### src/rtl/td4_register_bank_if.sv
// td4_register_bank_if: bus between the TD4 decoder/adder side and the
// register bank. The master drives the adder result and load enables;
// the slave (register bank) returns the architectural state and the
// instruction-commit tick.
interface td4_register_bank_if;
   logic [3:0] alu_result;
   logic       alu_carry;
   logic [3:0] ld;
   logic [3:0] reg_a;
   logic [3:0] reg_b;
   logic [3:0] out_port;
   logic [3:0] pc;
   logic       c_flag;
   logic       tick;

   modport master (
      output alu_result, alu_carry, ld,
      input  reg_a, reg_b, out_port, pc, c_flag, tick
   );

   modport slave (
      input  alu_result, alu_carry, ld,
      output reg_a, reg_b, out_port, pc, c_flag, tick
   );
endinterface

### src/rtl/td4_register_bank.sv
// td4_register_bank: TD4 architectural state (A, B, OUT, PC, carry) plus
// the execution-rate divider that paces instruction commits.
// Registers capture the adder result only on commit edges, selected by
// the one-hot ld enables; PC increments when not jumping.
// Optional build macro STEP_MODE_EN: adds the step_n push button. Commits
// then happen once per debounced press instead of free-running.
module td4_register_bank #(
   parameter int unsigned DIV = 32'd50000000,
   parameter int unsigned CW  = 32
) (
   input  logic               clk,
   input  logic               n_reset,
`ifdef STEP_MODE_EN
   input  logic               step_n,
`endif
   td4_register_bank_if.slave bus
);

   localparam logic [CW-1:0] DIV_LAST = CW'(DIV - 1);
   localparam logic [CW-1:0] CNT_ONE  = CW'(1);

   logic [CW-1:0] count;
   logic          commit;

   logic [3:0]    reg_a_q;
   logic [3:0]    reg_b_q;
   logic [3:0]    out_q;
   logic [3:0]    pc_q;
   logic          c_q;
   logic          tick_q;

`ifdef STEP_MODE_EN
   logic sync_1;
   logic sync_2;
   logic db_q;
   logic db_prev;

   // Two-flop synchronizer for the asynchronous push button.
   // NOTE: sequential state uses non-blocking assignments so every flop samples pre-edge values.
   always_ff @(posedge clk) begin
      if (!n_reset) begin
         sync_1 <= 1'b0;
         sync_2 <= 1'b0;
      end else begin
         sync_1 <= step_n;
         sync_2 <= sync_1;
      end
   end

   // Divider doubles as debounce timer: runs only while the synchronized
   // input disagrees with the debounced level, restarts on any bounce back.
   always_ff @(posedge clk) begin
      if (!n_reset)
         count <= '0;
      else if (sync_2 == db_q || count == DIV_LAST)
         count <= '0;
      else
         count <= count + CNT_ONE;
   end

   // Debounced level; reset treats the button as pressed so a press held
   // through reset must be released before it can commit.
   always_ff @(posedge clk) begin
      if (!n_reset) begin
         db_q    <= 1'b0;
         db_prev <= 1'b0;
      end else begin
         if (sync_2 != db_q && count == DIV_LAST)
            db_q <= sync_2;
         db_prev <= db_q;
      end
   end

   // One commit per falling edge of the debounced button.
   always_comb commit = db_prev & ~db_q;
`else
   // Free-running divider: wraps to 0 on the commit cycle.
   always_ff @(posedge clk) begin
      if (!n_reset)
         count <= '0;
      else if (count == DIV_LAST)
         count <= '0;
      else
         count <= count + CNT_ONE;
   end

   // Commit on the last count of each divider period.
   always_comb commit = (count == DIV_LAST);
`endif

   // Architectural registers and the registered tick, updated on commit.
   always_ff @(posedge clk) begin
      if (!n_reset) begin
         reg_a_q <= 4'h0;
         reg_b_q <= 4'h0;
         out_q   <= 4'h0;
         pc_q    <= 4'h0;
         c_q     <= 1'b0;
         tick_q  <= 1'b0;
      end else begin
         tick_q <= commit;
         if (commit) begin
            if (bus.ld[0]) reg_a_q <= bus.alu_result;
            if (bus.ld[1]) reg_b_q <= bus.alu_result;
            if (bus.ld[2]) out_q   <= bus.alu_result;
            pc_q <= bus.ld[3] ? bus.alu_result : pc_q + 4'd1;
            c_q  <= bus.alu_carry;
         end
      end
   end

   // All outputs come straight from flops.
   assign bus.reg_a    = reg_a_q;
   assign bus.reg_b    = reg_b_q;
   assign bus.out_port = out_q;
   assign bus.pc       = pc_q;
   assign bus.c_flag   = c_q;
   assign bus.tick     = tick_q;

endmodule
### src/flat_wrapper.sv
// flat-port wrapper written by rule: the top's interface ports become plain ports
module td4_register_bank_flat 
#(
   parameter int unsigned DIV = 32'd50000000,
   parameter int unsigned CW  = 32
)
  (clk, n_reset, bus_alu_result, bus_alu_carry, bus_ld, bus_reg_a, bus_reg_b, bus_out_port, bus_pc, bus_c_flag, bus_tick);
  td4_register_bank_if bus_i ();
  input  logic clk;
  input  logic n_reset;
  input wire logic [$bits(bus_i.alu_result)-1:0] bus_alu_result;
  input wire logic [$bits(bus_i.alu_carry)-1:0] bus_alu_carry;
  input wire logic [$bits(bus_i.ld)-1:0] bus_ld;
  output wire logic [$bits(bus_i.reg_a)-1:0] bus_reg_a;
  output wire logic [$bits(bus_i.reg_b)-1:0] bus_reg_b;
  output wire logic [$bits(bus_i.out_port)-1:0] bus_out_port;
  output wire logic [$bits(bus_i.pc)-1:0] bus_pc;
  output wire logic [$bits(bus_i.c_flag)-1:0] bus_c_flag;
  output wire logic [$bits(bus_i.tick)-1:0] bus_tick;
  assign bus_i.alu_result = bus_alu_result;
  assign bus_i.alu_carry = bus_alu_carry;
  assign bus_i.ld = bus_ld;
  assign bus_reg_a = bus_i.reg_a;
  assign bus_reg_b = bus_i.reg_b;
  assign bus_out_port = bus_i.out_port;
  assign bus_pc = bus_i.pc;
  assign bus_c_flag = bus_i.c_flag;
  assign bus_tick = bus_i.tick;
  td4_register_bank #(.DIV(DIV), .CW(CW)) u_core (.clk(clk), .n_reset(n_reset), .bus(bus_i));
endmodule
### config.mk
export PLATFORM = asap7
export DESIGN_NAME = td4_register_bank_flat
export DESIGN_NICKNAME = d
export VERILOG_FILES = /design/src/rtl/td4_register_bank_if.sv /design/src/rtl/td4_register_bank.sv /design/src/flat_wrapper.sv
export SDC_FILE = /design/constraint.sdc
export NUM_CORES = 1
export LEC_CHECK = 0
export BUFFER_PORTS_ARGS = -buffer_cell BUFx2_ASAP7_75t_R
export CAP_MARGIN = 20
export CORE_MARGIN = 2
export CORE_UTILIZATION = 58
export CORNER = TC
export DETAILED_ROUTE_END_ITERATION = 10
export GPL_TIMING_DRIVEN = 0
export HOLD_SLACK_MARGIN = 6.0
export PLACE_DENSITY_LB_ADDON = 0.15
export RECOVER_POWER = 50
export SYNTH_ARGS = -nofsm -noshare
export SYNTH_HDL_FRONTEND = slang
export SYNTH_SLANG_ARGS = --single-unit
### constraint.sdc
# times in ps, capacitances in fF
create_clock -name clk -period 350 [get_ports clk]
set_input_delay 35 -clock clk [delete_from_list [all_inputs] [get_ports clk]]
set_output_delay 35 -clock clk [all_outputs]
set_load 0.5 [all_outputs]
==> results.sh, run 1 <==
export IMPL_root_buffer="BUFx2"
export IMPL_fp_dieW_um=11.7
export IMPL_powerDensity_mw_per_mm2=6840
export IMPL_status="finished clean"
export IMPL_drv_cap=0
export IMPL_setup_worst_path_start_class="flip-flop"
export IMPL_port_buffers=28
export IMPL_max_slew_margin_pct=80.4
export IMPL_finalMaxSlewViolations=0
export IMPL_h_tree_depth=2
export IMPL_synthFlopType="DFFHQNx1"
export IMPL_internal_power_w=0.000215
export IMPL_hold_path_class="in -> reg"
export IMPL_async_flop_share_pct=0
export IMPL_slowest_stage="DFFHQNx1"
export IMPL_combPwrFrac_pct=7.1
export IMPL_routed_wl_um=659
export IMPL_dpl_hpwl_um=474
export IMPL_grt_overflow=0
export IMPL_clockBufferDepth=2
export IMPL_ios=29
export IMPL_grtUsageTotal_pct=5.78
export IMPL_cts_tree="done"
export IMPL_gp_congestion=0.556
export IMPL_synthTopCellsByCount="DFFHQNx1 (50), INVx1 (29), NAND2x1 (27)"
export IMPL_grt_max_degree=15
export IMPL_power_w=0.000279
export IMPL_hold_end="u_core.bus.pc[1]"
export IMPL_cp_slowest_stage_delay_ps=63
export IMPL_ys_types=28
export IMPL_timing_fmax_ghz=2.92
export IMPL_worstHoldPathCells=3
export IMPL_syn_to_final_growth_pct=17.4
export IMPL_setup_slack_ps=7.24
export IMPL_hold_start="n_reset"
export IMPL_rr_worst_depth=8
export IMPL_num_nets_final=334
export IMPL_netSwitchingPower_w=0.0000638
export IMPL_synth_top_cell_area_share_pct=41.9
export IMPL_critPathBufInv=3
export IMPL_cts_sinks=50
export IMPL_post_drt_via_cell_ratio=6.81
export IMPL_vias=2588
export IMPL_grt_pass1_wl_mm=1.06
export IMPL_start_util_pct=60.0
export IMPL_ir_drop_uv=1510
export IMPL_routedWlPerCell_um=1.73
export IMPL_synth_area_um2=34.8
export IMPL_r2r_start="u_core.count[4]"
export IMPL_fin_skew_ps=6.42
export IMPL_clk_pin_slew_ps=45
export IMPL_cts_inserted_buffers=5
export IMPL_grt_pass1_vias=2313
export IMPL_yosys_top_cells_area="DFFHQNx1 (42%), NAND2x1 (6.8%), OA211x2 (6.0%)"
export IMPL_finalCriticalPeriod_ps=343
export IMPL_clkPwrFrac_pct=31.3
export IMPL_worst_ep_arrival_time_ps=388
export IMPL_yosysTopAreaCell="DFFHQNx1"
export IMPL_p_sw_share_pct=22.8
export IMPL_syn_inst=269
export IMPL_crit_path_end_kind="flip-flop"
export IMPL_final_antenna_net_count=0
export IMPL_timing_final_crit_share_pct=97.9
export IMPL_row_count=28
export IMPL_setup_viol=0
export IMPL_sequentialPowerShare_pct=61.6
export IMPL_cpMostUsedCell="BUFx6f"
export IMPL_rr_endpoint="u_core.count[30]"
export IMPL_p_leak_nw=40.7
export IMPL_seq_area_frac_synth_pct=41.9
export IMPL_dieArea_um2=138
export IMPL_cp_top_family="simple AND/OR/NAND/NOR gates"
export IMPL_syn_nets=280
export IMPL_synth_avg_cell_area_um2=0.129
export IMPL_dp_slack_ps=1.35
export IMPL_drc=0
export IMPL_cp_required_ps=395
export IMPL_firstDrtPassIters=4
export IMPL_final_hold_viol_count=0
export IMPL_die_y_um=11.7
export IMPL_tightest_slew_ps=62.8
export IMPL_num_fill_cells=308
export IMPL_diodes=0
export IMPL_path_max_fanout=9
export IMPL_first_iter_violations=95
export IMPL_yosysMostFrequentCell="DFFHQNx1"
export IMPL_ys_ff_latch=50
export IMPL_r2r_slack_ps=7
export IMPL_core_area_um2=58.0
export IMPL_path_class="reg -> reg"
export IMPL_clkLatencyLatePin_ps=58
export IMPL_yosysWarnings=1
export IMPL_drive_gt1_share_pct=38.6
export IMPL_cp_cell_sequence="OR5x1, BUFx6f, OR4x1, BUFx6f, OR4x2, BUFx6f, OAI21x1, AND3x2"
## cell families (layout without fill, tap and decap cells)
kind of cell | Yosys count | after routing | share of synthesized area (%)
DFF | 50 | 50 | 41.9
and+or+nand+nor | 133 | 133 | 35.7
AOI/OAI and AO/OA | 42 | 42 | 13.7
xor gates and xnor gates | 5 | 5 | 2.31
buffers and inverters | 39 | 94 | 6.38
## cells in the final DEF (no fill, tap or decap), drive strengths merged, types with 2 or more instances in the layout
master	synthesis	final
NOR2	6	6
DFFHQN	50	50
AO32	3	3
OA21	3	3
NOR3	2	2
AND2	11	11
XNOR2	2	2
AND3	22	22
AOI21	2	2
AND4	7	7
OAI21	9	9
OR4	13	13
OR3	16	16
AO21	5	5
BUF	10	65
INV	29	29
AND5	5	5
OR5	4	4
OR2	20	20
XOR2	3	3
NAND2	27	27
OA211	18	18
## registers in the layout (all words and copies together) (netlist names)
signal	count
u_core.bus.pc	4
u_core.bus.reg_a	4
u_core.bus.c_flag	1
u_core.bus.tick	1
u_core.bus.out_port	4
u_core.count	32
u_core.bus.reg_b	4
## what timing repair did
item,CTS,global route
setup buffers,2,11
resized for setup,0,1
setup endpoints to repair,5,24
hold buffers,1,4
pin swaps,0,2
hold endpoints to repair,1,9
gates cloned,0,1
## layout make-up
type / count / area, µm² / share of cell area [%]
Tap cell: 56 / 1.63 / 4.00
Timing Repair Buffer: 47 / 3.67 / 9.00
Sequential cell: 50 / 14.6 / 35.7
Clock buffer: 8 / 0.758 / 1.86
Buffer: 10 / 0.948 / 2.32
Multi-Input combinational cell: 180 / 18.0 / 44.0
Inverter: 29 / 1.27 / 3.11
## power by group through the flow
stage / Sequential [W] / Combinational (W) / Clock, W
after floorplan: 0.000180 / 0.0000116 / 0
after global placement: 0.000180 / 0.0000173 / 0
after detailed placement: 0.000181 / 0.0000174 / 0
after CTS: 0.000172 / 0.0000191 / 0.0000872
after global routing: 0.000172 / 0.0000209 / 0.0000931
final: 0.000172 / 0.0000198 / 0.0000873
## worst max path at each step
| stage | from | end | slack, ps | cells after the start |
|---|---|---|---|---|
| 3_5_place_dp | u_core.count[0] | u_core.count[31] | 1 | 8 |
| 2_1_floorplan | u_core.count[0] | u_core.count[30] | 17 | 8 |
| 3_3_place_gp | u_core.count[0] | u_core.count[31] | 4 | 8 |
| 4_1_cts | u_core.count[2] | u_core.count[31] | 0.6 | 8 |
| 5_1_grt | u_core.count[30] | u_core.count[25] | -0.6 | 7 |
| 6_report | u_core.count[4] | u_core.count[30] | 7 | 8 |
## layer usage
metal	vias up	share of wire (%)	wire [µm]	GRT usage, %
M7	-	0	0	0
M6	0	0	0	0
M5	0	5.6	37	2.12
M4	34	6.7	44	1.74
M3	124	48	315	11.2
M2	1379	40	261	13.1
M1	1051	-	-	-
## worst min-delay path, delay by kind of cell
kind            cells  cell delay [ps]
buf+inv             2               40
compound gates      1               11
## metrics by stage
step	hold slack, ps	TNS, ps	utilization, %	instances	cell area [µm²]
2_1_floorplan	42.0	0	-	269	34.8
3_3_place_gp	59.0	0	66.3	353	38.4
3_5_place_dp	59.4	0	66.3	353	38.4
4_1_cts	6.62	0	68.0	364	39.4
5_1_grt	9.65	-2.55	70.4	380	40.8
6_report	10.5	0	70.4	380	40.8
No activity file was read; power rests on OpenSTA's default activity.
==> run 2: changes to the inputs <==
- BUFFER_PORTS_ARGS: -buffer_cell BUFx2_ASAP7_75t_R -> -buffer_cell BUFx4_ASAP7_75t_R
==> run 2 against run 1 <==
Cell area grew 0.21%. Combinational power rose by 13%. Setup slack worse by 2.0 ps. Largest cell class unchanged. Global-route usage is 0.098 points lower. Clock-buffer cell count is 1 lower. Maximum frequency shrank 0.58%. Clock power is 21% lower. Wire length down 1.5%.
==> results.sh, run 2 (synthesized netlist as in run 1, its figures left out) <==
export IMPL_finalCriticalPeriod_ps=345
export IMPL_slowest_stage="DFFHQNx1"
export IMPL_powerDensity_mw_per_mm2=6440
export IMPL_first_iter_violations=60
export IMPL_worstHoldPathCells=2
export IMPL_num_nets_final=328
export IMPL_root_buffer="BUFx2"
export IMPL_grtUsageTotal_pct=5.69
export IMPL_die_y_um=11.7
export IMPL_ir_drop_uv=1820
export IMPL_hold_start="bus_alu_result[1]"
export IMPL_grt_overflow=0
export IMPL_core_area_um2=58.0
export IMPL_vias=2555
export IMPL_wirelength_m2_um=257
export IMPL_final_common_cell="DFFHQNx1"
export IMPL_crit_path_end_kind="flip-flop"
export IMPL_cp_slowest_stage_delay_ps=65
export IMPL_rr_worst_depth=8
export IMPL_row_count=28
export IMPL_combPwrFrac_pct=8.5
export IMPL_drv_cap=0
export IMPL_hold_path_class="in -> reg"
export IMPL_setup_viol=0
export IMPL_layout_cells_non_filler=373
export IMPL_drive_gt1_share_pct=37.5
export IMPL_netSwitchingPower_w=0.0000599
export IMPL_p_leak_nw=41.5
export IMPL_ios=29
export IMPL_r2r_start="u_core.count[2]"
export IMPL_status="finished clean"
export IMPL_grt_pass1_wl_mm=1.05
export IMPL_setup_slack_ps=5.24
export IMPL_grt_max_degree=14
export IMPL_firstDrtPassIters=3
export IMPL_worst_ep_arrival_time_ps=388
export IMPL_cpMostUsedCell="BUFx6f"
export IMPL_gp_congestion=0.556
export IMPL_rr_endpoint="u_core.count[30]"
export IMPL_clockBufferDepth=2
export IMPL_tightest_slew_ps=60.1
export IMPL_port_buffers=28
export IMPL_fp_dieW_um=11.7
export IMPL_clkPwrFrac_pct=26.2
export IMPL_grt_pass1_vias=2340
export IMPL_cts_inserted_buffers=5
export IMPL_clk_pin_slew_ps=41
export IMPL_h_tree_depth=2
export IMPL_layout_common_cells="DFFHQNx1 (50), INVx1 (29), BUFx4 (28)"
export IMPL_dpl_cell_count=353
export IMPL_sequentialPowerShare_pct=65.3
export IMPL_dr_wl_m4_um=42
export IMPL_internal_power_w=0.000204
export IMPL_finalMaxSlewViolations=0
export IMPL_r2r_slack_ps=5
export IMPL_dpl_hpwl_um=482
export IMPL_path_class="reg -> reg"
export IMPL_cts_sinks=50
export IMPL_post_drt_via_cell_ratio=6.85
export IMPL_regMostFlops="u_core.count"
export IMPL_dr_wl_m3_um=315
export IMPL_final_core_util_pct=70.6
export IMPL_max_slew_margin_pct=81.2
export IMPL_diodes=0
export IMPL_largest_reg_flops=32
export IMPL_fin_skew_ps=5.89
export IMPL_syn_to_final_growth_pct=17.7
export IMPL_dieArea_um2=138
export IMPL_routedWlPerCell_um=1.74
export IMPL_drc=0
export IMPL_start_util_pct=60.0
export IMPL_rsz0062_at_grt="yes"
export IMPL_cp_cell_sequence="OR5x1, BUFx6f, OR4x1, BUFx6f, OR4x2, BUFx6f, OAI21x1, AND3x2"
export IMPL_final_antenna_net_count=0
export IMPL_cts_tree="done"
export IMPL_setup_worst_path_start_class="flip-flop"
export IMPL_clkLatencyLatePin_ps=56
export IMPL_path_max_fanout=9
export IMPL_timing_fmax_ghz=2.90
export IMPL_timing_final_crit_share_pct=98.5
export IMPL_final_hold_viol_count=0
export IMPL_hold_end="u_core.bus.reg_b[1]"
export IMPL_p_sw_share_pct=22.7
export IMPL_cp_required_ps=394
export IMPL_routed_wl_um=649
export IMPL_dp_slack_ps=2.57
-- run 2: timing repair --
action / 4_1_cts / 5_1_grt
hold buffers: 1 / 0
hold endpoints to repair: 1 / 0
setup endpoints to repair: 2 / 24
setup buffers: 1 / 10
gates cloned: 0 / 1
gates resized for setup: 0 / 1
-- run 2: worst max-delay path by stage --
stage / end / cells past startpoint / startpoint / slack (ps)
5_1_grt: u_core.count[30] / 8 / u_core.count[4] / -4
2_1_floorplan: u_core.count[30] / 8 / u_core.count[0] / 17
3_5_place_dp: u_core.count[30] / 8 / u_core.count[0] / 3
4_1_cts: u_core.count[30] / 8 / u_core.count[1] / 0.01
6_report: u_core.count[30] / 8 / u_core.count[2] / 5
3_3_place_gp: u_core.count[31] / 8 / u_core.count[0] / 4
-- run 2: layout make-up --
class | count | area, µm²
plain buffers | 10 | 0.948
clock buffers | 7 | 0.510
fillers | 307 | 17.1
inverters | 29 | 1.27
multi-input cells | 180 | 18.0
flip-flops and latches | 50 | 14.6
well taps | 56 | 1.63
repair buffers | 41 | 3.95
-- run 2: through the flow --
stage                     setup TNS (ps)  power [W]  area [µm²]  hold slack [ps]
final                                  0   0.000264        40.9             15.2
after global routing               -5.33   0.000271        40.9             11.1
after CTS                              0   0.000262        39.9             14.5
after detailed placement               0   0.000200        39.2             67.4
after global placement                 0   0.000200        39.2             66.9
after floorplan                        0   0.000192        34.8             42.0
-- run 2: critical path, delay by kind of cell, from the launching register on --
family	cells	cell delay [ps]
buffers and inverters	3	74
AOI/OAI and AO/OA	1	12
DFF	1	65
and+or+nand+nor	4	178
-- run 2: per-layer routing --
metal	global-route usage [%]	up-vias	part of all wire, %
M7	0	-	0
M6	0	0	0
M5	1.91	0	5.2
M4	1.57	30	6.5
M3	11.2	113	49
M2	13.0	1374	40
M1	-	1038	-
-- run 2: power groups by stage --
| stage | sequential [W] | combinational [W] | clock, W |
|---|---|---|---|
| 3_5_place_dp | 0.000181 | 0.0000195 | 0 |
| 6_report | 0.000172 | 0.0000224 | 0.0000690 |
| 5_1_grt | 0.000172 | 0.0000237 | 0.0000750 |
| 2_1_floorplan | 0.000180 | 0.0000116 | 0 |
| 3_3_place_gp | 0.000180 | 0.0000193 | 0 |
| 4_1_cts | 0.000172 | 0.0000203 | 0.0000697 |
==> run 3: changes to the inputs <==
- ABC_AREA: unset -> 1
- CORE_ASPECT_RATIO: unset -> 2
- CORE_UTILIZATION: 58 -> 60
==> run 3 against run 2 <==
Via count rose by 11%. Cell count grew 27%. Synthesized area rose by 30%. Die area rose by 20%. Critical path depth grew 1. Largest power group unchanged.
==> results.sh, run 3 <==
export IMPL_status="finished clean"
export IMPL_yosysTopAreaCell="DFFHQNx1"
export IMPL_cts_inserted_buffers=5
export IMPL_grt_overflow=0
export IMPL_grt_pass1_vias=2882
export IMPL_hold_start="bus_ld[3]"
export IMPL_r2r_slack_ps=32
export IMPL_layout_cells_non_filler=473
export IMPL_cts_sinks=50
export IMPL_root_buffer="BUFx4"
export IMPL_regMostFlops="u_core.count"
export IMPL_clockBufferDepth=2
export IMPL_die_y_um=16.3
export IMPL_ios=29
export IMPL_gp_congestion=0.565
export IMPL_dpl_cell_count=463
export IMPL_num_nets_final=395
export IMPL_ys_ff_latch=50
export IMPL_diodes=0
export IMPL_worstHoldPathCells=3
export IMPL_synthFlopType="DFFHQNx1"
export IMPL_path_class="reg -> reg"
export IMPL_dieArea_um2=165
export IMPL_finalCriticalPeriod_ps=318
export IMPL_drv_cap=0
export IMPL_core_area_um2=71.9
export IMPL_cts_tree="done"
export IMPL_rr_endpoint="u_core.count[19]"
export IMPL_post_drt_via_cell_ratio=5.97
export IMPL_cts_setup_buffers=0
export IMPL_syn_nets=361
export IMPL_routedWlPerCell_um=1.72
export IMPL_finalMaxSlewViolations=0
export IMPL_grtUsageTotal_pct=6.31
export IMPL_syn_to_final_growth_pct=13.3
export IMPL_synth_top_cell_area_share_pct=32.2
export IMPL_rsz0062_at_grt="no"
export IMPL_routed_wl_um=812
export IMPL_crit_path_end_kind="flip-flop"
export IMPL_first_iter_violations=41
export IMPL_hold_path_class="in -> reg"
export IMPL_final_antenna_net_count=0
export IMPL_dr_wl_m4_um=53
export IMPL_p_leak_nw=46.2
export IMPL_dr_wl_m3_um=475
export IMPL_drc=0
export IMPL_fp_dieW_um=10.1
export IMPL_rr_worst_depth=9
export IMPL_synth_avg_cell_area_um2=0.130
export IMPL_yosysWarnings=1
export IMPL_firstDrtPassIters=3
export IMPL_final_hold_viol_count=0
export IMPL_wirelength_m2_um=244
export IMPL_fin_skew_ps=3.60
export IMPL_tightest_slew_ps=78.2
export IMPL_hold_end="u_core.bus.pc[0]"
export IMPL_final_common_cell="NAND2x1"
export IMPL_async_flop_share_pct=0
export IMPL_clk_pin_slew_ps=28
export IMPL_max_slew_margin_pct=75.6
export IMPL_timing_fmax_ghz=3.15
export IMPL_fin_tns_setup_ps=0
export IMPL_syn_inst=350
export IMPL_grt_max_degree=16
export IMPL_synth_area_um2=45.3
export IMPL_setup_viol=0
export IMPL_start_util_pct=63.1
export IMPL_row_count=44
export IMPL_ys_types=31
export IMPL_worst_ep_arrival_time_ps=366
export IMPL_vias=2825
export IMPL_clkLatencyLatePin_ps=59
export IMPL_grt_pass1_wl_mm=1.31
export IMPL_timing_final_crit_share_pct=90.8
export IMPL_drive_gt1_share_pct=25.7
export IMPL_setup_worst_path_start_class="flip-flop"
export IMPL_num_fill_cells=406
export IMPL_seq_area_frac_synth_pct=32.2
export IMPL_h_tree_depth=2
export IMPL_cp_required_ps=398
export IMPL_path_max_fanout=10
export IMPL_largest_reg_flops=32
export IMPL_dpl_hpwl_um=676
export IMPL_r2r_start="u_core.count[24]"
export IMPL_powerDensity_mw_per_mm2=5880
export IMPL_yosys_top_cells_area="DFFHQNx1 (32%), NAND2x1 (9.6%), NOR2x1 (9.3%)"
export IMPL_ir_drop_uv=2390
export IMPL_port_buffers=25
export IMPL_synthTopCellsByCount="DFFHQNx1 (50), NAND2x1 (50), INVx1 (48), NOR2x1 (48), OAI21x1 (20)"
export IMPL_layout_common_cells="NAND2x1 (52), DFFHQNx1 (50), INVx1 (49)"
## run 3: changes by cell type after synthesis, moves of 18 or more
cell | before | now
NOR2x1 | 6 | 48
OA211x2 | 18 | 0
OR2x2 | 19 | 0
INVx1 | 29 | 48
NAND2x1 | 27 | 50
## run 3: metal layers
layer  global-route usage (%)  part of all wire (%)  vias up
M7                          0                     0        -
M6                          0                     0        0
M5                       2.45                   4.8        0
M4                       2.53                   6.5       34
M3                       15.6                    58       97
M2                       9.40                    30     1530
M1                          -                     -     1164
## run 3: area by class of cell
cell class	instances	area (µm²)	share of cell area, %
Clock inverter	1	0.0729	0.142
Tap cell	88	2.57	4.99
Multi-Input combinational cell	239	27.1	52.7
Clock buffer	7	1.02	1.99
Inverter	51	2.27	4.43
Sequential cell	50	14.6	28.4
Timing Repair Buffer	27	2.70	5.25
Buffer	10	1.09	2.13
## run 3: cell families (layout without fill, tap and decap cells)
kind of cell,count (synthesis),in the layout,share of synthesized area (%)
DFF,50,50,32.2
xor gates and xnor gates,14,14,4.98
buffers and inverters,61,96,7.56
and+or+nand+nor,178,178,43.3
AOI/OAI and AO/OA,47,47,12.0
## run 3: power breakdown
group	internal, W	switching (W)	total, W
Combinational	0.00000639	0.0000115	0.0000179
Clock	0.0000584	0.0000564	0.000115
Sequential	0.000169	0.00000100	0.000170
Total	0.000233	0.0000689	0.000302
## run 3: how the worst max path moves through the flow
stage	cells after the start	to	from	slack (ps)
finish	9	u_core.count[19]	u_core.count[24]	32
global route	9	u_core.count[19]	u_core.count[24]	21
CTS	9	u_core.count[19]	u_core.count[24]	50
detailed placement	9	u_core.count[17]	u_core.count[24]	50
global placement	9	u_core.count[20]	u_core.count[24]	51
floorplan	8	u_core.count[28]	u_core.count[0]	77
## run 3: metrics by stage
stage | power [W] | cell area [µm²] | hold WS, ps | setup slack (ps) | utilization [%]
floorplan | 0.000189 | 45.3 | 37.6 | 77.3 | -
global placement | 0.000195 | 50.5 | 52.2 | 50.7 | 70.2
detailed placement | 0.000195 | 50.5 | 52.4 | 49.6 | 70.2
CTS | 0.000304 | 51.7 | 8.51 | 49.7 | 72.0
global route | 0.000308 | 51.4 | 7.32 | 20.7 | 71.5
finish | 0.000302 | 51.4 | 9.69 | 32.3 | 71.5
## run 3: timing repair
action	4_1_cts	5_1_grt
resized for setup	0	0
endpoints found under the hold margin	3	0
hold buffers	2	0
## run 3: worst max-delay path, stage by stage, from the launching register on
cell and delay, ps:
DFFHQNx1 77, INVx1 35, NOR2x1 19, NAND2x1 15, NOR2x1 12, NAND2x1 16, NOR3x1 35, NOR2x2 33
BUFx6f 32, AND3x4 28
